<file path="src/rtl/buffer_skid_pkg.sv">
// Shared defaults, control-bit positions and occupancy states for the
// execute-to-memory skid buffer.
package buffer_skid_pkg;

  localparam int DATA_W_DEF = 32;
  localparam int ADDR_W_DEF = 5;
  localparam int CTRL_W_DEF = 3;

  localparam int WE_BR = 0;
  localparam int W_RAM = 1;
  localparam int R_RAM = 2;

  typedef enum logic [1:0] {
    EMPTY = 2'd0,
    ONE   = 2'd1,
    FULL  = 2'd2
  } state_t;

endpackage

</file>
<file path="src/rtl/buffer_skid_slot.sv">
// One valid+payload register. Clear wins over load and zeroes the payload,
// so an empty slot never carries stale control bits.
module buffer_slot #(
  parameter int W = 8
) (
  input  logic         clk,
  input  logic         rst,
  input  logic         load,
  input  logic         clear,
  input  logic [W-1:0] d,
  output logic         valid,
  output logic [W-1:0] q
);

  always_ff @(posedge clk or posedge rst) begin
    if (rst) begin
      valid <= 1'b0;
      q     <= '0;
    end else if (clear) begin
      valid <= 1'b0;
      q     <= '0;
    end else if (load) begin
      valid <= 1'b1;
      q     <= d;
    end else begin
      valid <= valid;
      q     <= q;
    end
  end

endmodule

</file>
<file path="src/rtl/buffer_skid.sv">
// Two-entry skid buffer between pipeline stages: MAIN drives the outputs,
// SKID catches the one beat accepted while downstream stalls.
module buffer_skid
  import buffer_skid_pkg::*;
#(
  parameter int DATA_W = DATA_W_DEF,
  parameter int ADDR_W = ADDR_W_DEF,
  parameter int CTRL_W = CTRL_W_DEF
) (
  input  logic              clk,
  input  logic              rst,
  input  logic              in_valid,
  output logic              in_ready,
  input  logic [CTRL_W-1:0] in_ctrl,
  input  logic [DATA_W-1:0] in_dw_alu,
  input  logic [DATA_W-1:0] in_dr1,
  input  logic [DATA_W-1:0] in_dr2,
  input  logic [ADDR_W-1:0] in_wa,
  output logic              out_valid,
  input  logic              out_ready,
  output logic [CTRL_W-1:0] out_ctrl,
  output logic [DATA_W-1:0] out_dw_alu,
  output logic [DATA_W-1:0] out_dr1,
  output logic [DATA_W-1:0] out_dr2,
  output logic [ADDR_W-1:0] out_wa,
  input  logic              flush,
  output logic [1:0]        occ
);

  localparam int PW = CTRL_W + 3 * DATA_W + ADDR_W;

  state_t        state, state_next;
  logic [PW-1:0] in_pay, main_d, main_q, skid_q;
  logic          main_load, main_clear, skid_load, skid_clear, main_from_skid;
  logic          skid_valid, in_hs, out_hs;
  logic [1:0]    occ_next;

  assign in_pay = {in_ctrl, in_dw_alu, in_dr1, in_dr2, in_wa};
  assign in_hs  = in_valid & in_ready;
  assign out_hs = out_valid & out_ready;
  assign main_d = main_from_skid ? skid_q : in_pay;
  assign {out_ctrl, out_dw_alu, out_dr1, out_dr2, out_wa} = main_q;

  always_ff @(posedge clk or posedge rst) begin
    if (rst) begin
      state    <= EMPTY;
      in_ready <= 1'b1;
      occ      <= 2'd0;
    end else begin
      state    <= state_next;
      in_ready <= (state_next != FULL);
      occ      <= occ_next;
    end
  end

  // Flush overrides everything; a beat handshaken alongside it is simply lost.
  always_comb begin
    state_next     = state;
    main_load      = 1'b0;
    main_clear     = 1'b0;
    skid_load      = 1'b0;
    skid_clear     = 1'b0;
    main_from_skid = 1'b0;
    if (flush) begin
      state_next = EMPTY;
      main_clear = 1'b1;
      skid_clear = 1'b1;
    end else begin
      case (state)
        EMPTY: begin
          if (in_hs) begin
            main_load  = 1'b1;
            state_next = ONE;
          end else begin
            state_next = EMPTY;
          end
        end
        ONE: begin
          if (in_hs && out_hs) begin
            main_load  = 1'b1;
            state_next = ONE;
          end else if (in_hs) begin
            skid_load  = 1'b1;
            state_next = FULL;
          end else if (out_hs) begin
            main_clear = 1'b1;
            state_next = EMPTY;
          end else begin
            state_next = ONE;
          end
        end
        FULL: begin
          if (out_hs) begin
            main_load      = 1'b1;
            main_from_skid = 1'b1;
            skid_clear     = 1'b1;
            state_next     = ONE;
          end else begin
            state_next = FULL;
          end
        end
        default: begin
          main_clear = 1'b1;
          skid_clear = 1'b1;
          state_next = EMPTY;
        end
      endcase
    end
  end

  always_comb begin
    case (state_next)
      EMPTY:   occ_next = 2'd0;
      ONE:     occ_next = 2'd1;
      FULL:    occ_next = 2'd2;
      default: occ_next = 2'd0;
    endcase
  end

  buffer_slot #(.W(PW)) u_main (
    .clk   (clk),
    .rst   (rst),
    .load  (main_load),
    .clear (main_clear),
    .d     (main_d),
    .valid (out_valid),
    .q     (main_q)
  );

  buffer_slot #(.W(PW)) u_skid (
    .clk   (clk),
    .rst   (rst),
    .load  (skid_load),
    .clear (skid_clear),
    .d     (in_pay),
    .valid (skid_valid),
    .q     (skid_q)
  );

endmodule

</file>
<file path="config.mk">
export PLATFORM = ihp-sg13g2
export DESIGN_NAME = buffer_skid
export DESIGN_NICKNAME = d
export VERILOG_FILES = /design/src/rtl/buffer_skid_pkg.sv /design/src/rtl/buffer_skid_slot.sv /design/src/rtl/buffer_skid.sv
export SDC_FILE = /design/constraint.sdc
export NUM_CORES = 1
export LEC_CHECK = 0
export ABC_AREA = 0
export BUFFER_PORTS_ARGS = -buffer_cell sg13g2_buf_1
export CAP_MARGIN = 25
export CELL_PAD_IN_SITES_DETAIL_PLACEMENT = 2
export CELL_PAD_IN_SITES_GLOBAL_PLACEMENT = 2
export CORE_ASPECT_RATIO = 1.75
export CORE_MARGIN = 22
export CORE_UTILIZATION = 35
export CTS_CLUSTER_SIZE = 6
export DETAILED_ROUTE_END_ITERATION = 7
export PLACE_DENSITY_LB_ADDON = 0.1
export SYNTH_ARGS = -nofsm -noshare
export SYNTH_HDL_FRONTEND = slang
export SYNTH_SLANG_ARGS = --single-unit
</file>
<file path="constraint.sdc">
create_clock -name clk -period 4.4 [get_ports clk]
set_clock_uncertainty 0.2 [all_clocks]
set_input_delay 0 -clock clk [delete_from_list [all_inputs] [get_ports clk]]
set_output_delay 0 -clock clk [all_outputs]
set_load 0.01 [all_outputs]
</file>
* Word level (Yosys, flattened, before mapping)
Index checks and enable logic that the tools add are counted.
Storage, ports and cells: input bits 109, output and inout bits 108, word-level logic and storage cells 50, bits in registers 214
Operators by class: muxes and demuxes 31, equal/unequal tests 5, bitwise operators 2, reduce and logical (&&, ||, !) cells 6
Operator list (count):
- $mux 104 | 5
- $mux 1 | 17
- $mux 2 | 4
- $pmux 2 s3 | 1
- $eq 2x1->1 const B | 2
- $eq 2x2->1 const B | 2
- $pmux 1 s2 | 2
- $pmux 2 s2 | 1
- $reduce_bool 2->1 | 2
- $reduce_or 2->1 | 2
- $pmux 1 s3 | 1
- $and 1x1->1 | 2
- $logic_not 2->1 | 1
- $ne 2x2->1 const B | 1
- $logic_and 1x1->1 | 1

* Longest topological paths before layout
depth after elaboration 8, mapped depth 9, mapped depth without buffers 5

* Modules after synthesis
From an unflattened synthesis, not the netlist that was laid out.
Unflattened totals: cells, all modules 1056, area total of the unflattened synthesis 19898.5 um^2
By module, submodules not included:
- buffer_slot | cells an instance 455, sequential area each 5143.8 um^2, area each 8573.0 um^2, instances 2
- buffer_skid | cells an instance 146, sequential area each 147.0 um^2, area each 2752.4 um^2, instances 1

* Least setup slack after synthesis
No wires, ideal clock.
path type flip-flop to flip-flop, from reg u_main.valid, to reg u_main.q[49], period minus slack after synthesis 1308 ps, stages on the path, launching flop included 10, buffers on the path 4, library setup time 119 ps, slack 3092 ps, data required time 4081 ps, data arrival time 989 ps, cell sequence dfrbpq_1 -> and2_1 -> buf_4 -> nor2_1 -> a221oi_1 -> nor2_1 -> buf_4 -> buf_16 -> buf_8 -> a21o_1
On the way: word-level cells in the longest chain between the ends 7, elaborated cells between the ends (all ways) 16, classes of those cells mux: 13; bitwise: 1; reduce/logical: 2
Ends and longest elaborated chain:
- start: declaration | line buffer_skid_slot.sv:11 | output logic valid,
- start signal: assignment | line buffer_skid_slot.sv:26 | valid <= valid;
- $and 1x1->1 * | line buffer_skid.sv:40 | assign out_hs = out_valid & out_ready;
- $mux 1 | line buffer_skid.sv:85, buffer_skid.sv:93
- $mux 1, on equally long branches | line buffer_skid.sv:82, buffer_skid.sv:69
- $mux 1, on equally long branches | line buffer_skid.sv:79, buffer_skid.sv:64
- $pmux 1 s2 or $mux 104 (tied branches) | line buffer_skid.sv:69, buffer_skid.sv:41
- $mux 1 or $mux 104 (tied branches) | line buffer_skid.sv:64, buffer_skid_slot.sv:22
- $mux 104 or $reduce_bool 2->1 (tied branches)
- end signal: assignment | line buffer_skid_slot.sv:27 | q <= q;
- end: declaration | line buffer_skid_slot.sv:12 | output logic [W-1:0] q
Every way passes the cells marked *; elsewhere a longest branch is shown, timed or not. The select of a mux whose other input is x is not followed. A chain may end at the register's enable or synchronous reset.

* Worst setup path in the final report
from in out_ready, to reg u_skid.q[2]
On the way: word-level cells in the longest chain between the ends 6, elaborated cells between the ends (all ways) 10, classes of those cells mux: 7; bitwise: 1; reduce/logical: 2
Ends and longest elaborated chain:
- start: declaration | line buffer_skid.sv:20 | input logic out_ready,
- $and 1x1->1 * | line buffer_skid.sv:40
- $logic_and 1x1->1 | line buffer_skid.sv:79 | if (in_hs && out_hs) begin
- $mux 1 | line buffer_skid.sv:79
- $mux 1 | line buffer_skid.sv:69 | case (state)
- $mux 1 | line buffer_skid.sv:64 | if (flush) begin
- $reduce_bool 2->1 (no source line)
- end signal: assignment | line buffer_skid_slot.sv:27
- end: declaration | line buffer_skid_slot.sv:12
Every way passes the cells marked *; elsewhere a longest branch is shown, timed or not.

==> impl_metrics.toml <==
[placed_design]
port_buffers = 216
pre_cts_slack_ns = 2.224
hpwl_um = 33570
dp_cells = 1207
gp_congestion = 0.5218
placed_cell_area_um2 = 18910

[power_and_ir_drop]
p_per_area_nw_per_um2 = 242.7
combPwrFrac_pct = 7.7
pwr-share-clk_pct = 41.2
finalPower_mw = 5.579
p_switching_mw = 0.9719
p_leak_nw = 1889
p_seq_share_pct = 51.1
p_sw_share_pct = 17.42
intPower_mw = 4.605
vdd_drop_max_mv = 4.547

[cts]
clk_latency_ns = 0.27
tritoncts = "done"
clockBufferDepth = 3
cts.clk_slew.worst_paths_ns = 0.02
cts_root_buffer = "buf_16"
htreeDepth = 3
ctsResizeCount = 0
numCtsBuffers = 45
cts.sinks = 212

[cells_and_area]
final_cell_area_um2 = 22980
drive_gt1_share_pct = 7.445
fin_nets = 1476
area_growth_pct = 27.28
post-route-util_pct = 44.92
antenna_cells = 0
stdcell_count = 1370

[sta]
slew_violations = 0
finalHoldViolations = 0
finalCriticalPeriod_ns = 2.179
finalSetupTns_ns = 0
worst_slew_pin_slew_ns = 0.4849
grt_setup_unrepaired = "false"
setup_viol_count_final = 0
drv_fanout = 0
slew_headroom_pct = 80.66
period_share_pct = 49.52
fmax_mhz = 458.9
hold_ws_ns = 0.1014
finalWorstSetupSlack_ns = 2.221

[global_route]
antenna_found_initial = 0
first_global_vias = 9043
grt-ovfl-total = 0
grt_pass1_wl_um = 65960
grt_max_degree = 9
grt_util_all_layers_pct = 7.806

[die]
die_x_um = 215.7
nWellTaps = 0
start_util_pct = 35.29
die_h_um = 344.5
pin_count = 217
coreArea_um2 = 51170
fp-row-count = 79
dieArea_um2 = 74310

[synthesis]
synthTopCellsByArea = "dfrbpq_1 (58%), nand2_1 (8.4%), a21o_1 (7.6%)"
synth_area_per_cell_um2 = 19.19
synth_cells = 941
ys_ff_latch = 212
synth_top_area_share_pct = 57.52
ys_seq_area_share_pct = 57.52
synth_top_area_cell = "dfrbpq_1"
synth_area_um2 = 18060
synth_nets = 1050
synth_cell_types = 20
ys_warn_count = 1

[detailed_routing]
metal2Wirelength_um = 24040
via_per_inst = 5.728
metal4_length_um = 194
drt_iter0_markers = 261
drc_errors = 0
vias = 7848
wire_per_inst_um = 31.76
antenna_left = 0
wl_metal3_um = 19270
wl_um = 43510
dr.pass1.iters = 4

[worst_setup_path]
cp-start-kind = "primary input"
cp.arrival_ns = 2.13
end_kind = "flip-flop"
cp_max_fo = 8
path_class = "in2reg"
r2r_cells = 9
worstPathRequired_ns = 4.35

[hold_path]
hold_class = "in2reg"
min_path_cells = 4

[status]
run_status = "finished clean"

[job]
max_cap_viol_count = 0
-- timing repair --
item / 4_1_cts / 5_1_grt
hold buffers: 113 / 0
hold endpoints to repair: 214 / 0
setup buffers: 0 / 0
-- critical path, cell delays in order --
cell,delay [ns]
dlygate4sd3_1,0.37
buf_1,0.12
nand2_1,0.15
a21o_1,0.15
a21oi_1,0.38
buf_1,0.24
buf_1,0.18
a22oi_1,0.10
dlygate4sd3_1,0.42
inv_1,0.03
-- synth_stat cells --
cell type and instances:
a21oi_1 57, nor2_1 3, a21oi_2 49, buf_2 14, nor3_1 1, nand3b_1 4
buf_4 31, and2_1 1, nor2b_1 1, a22oi_1 105, buf_16 15, nand2b_1 2
nor3_2 1, nand2_1 210, nor2b_2 2, a21o_1 108, buf_8 16, dfrbpq_1 212
inv_1 107, a221oi_1 2
-- final cells by class --
type / count / area, um2
multi-input combinational: 546 / 5456
sequential: 212 / 10390
clock inverter: 1 / 10.89
fill: 3252 / 28190
clock buffer: 49 / 2223
timing repair buffer: 455 / 4327
inverter: 107 / 582.4
-- per-layer routing --
metal | global-route usage (%) | share of wire [%] | vias to the layer above
Metal1 | - | - | 4201
Metal2 | 20.10 | 55 | 3620
Metal3 | 11.92 | 44 | 25
Metal4 | 0.04169 | 0.45 | 2
Metal5 | 0 | 0.0046 | -
-- power by group through the flow --
stage | Combinational (mW) | Clock [mW] | Sequential (mW)
global placement | 0.374 | 0 | 2.87
floorplan | 0.252 | 0 | 2.90
CTS | 0.442 | 2.32 | 2.85
finish | 0.428 | 2.30 | 2.85
global route | 0.483 | 2.40 | 2.86
detailed placement | 0.378 | 0 | 2.87
-- final timing paths --
kind | from | endpoint | slack (ns)
max in group asynchronous | rst | u_main.q[1]$_DFFE_PP0P_ | 2.68
min in group asynchronous | rst | u_main.q[33]$_DFFE_PP0P_ | 0.28
worst max register to register | in_ready$_DFF_PP1_ | u_skid.q[26]$_DFFE_PP0P_ | 2.23
worst min-delay path | in_dr2[17] | u_skid.q[22]$_DFFE_PP0P_ | 0.10
worst max-delay path | out_ready | u_skid.q[2]$_DFFE_PP0P_ | 2.22
worst min register to register | u_main.q[91]$_DFFE_PP0P_ | u_main.q[91]$_DFFE_PP0P_ | 0.10
-- flip-flops by register name, summed over array words and instances, names as in the netlist --
name / flops
u_skid.q: 104
in_ready: 1
u_main.q: 104
u_main.valid: 1
occ: 2
-- layout by cell type, fill, tap and decap left out --
cell type	synthesis	layout
nor2b_1	1	1
inv_1	107	107
a21oi_1	57	57
and2_1	1	1
nand3b_1	4	4
nor2_1	3	3
a21oi_2	49	49
a21o_1	108	108
a22oi_1	105	105
nand2b_1	2	2
buf_1	0	342
nor3_2	1	1
nand2_1	210	210
buf_16	15	49
dlygate4sd3_1	0	113
dfrbpq_1	212	212
inv_4	0	1
a221oi_1	2	2
nor3_1	1	1
nor2b_2	2	2
-- cell families after synthesis --
logic type,count (synthesis),share of synthesized area [%]
compound gates,321,20.87
buf+inv,183,12.28
flops,212,57.52
simple gates,225,9.326
No activity file was read; power rests on OpenSTA's default activity.
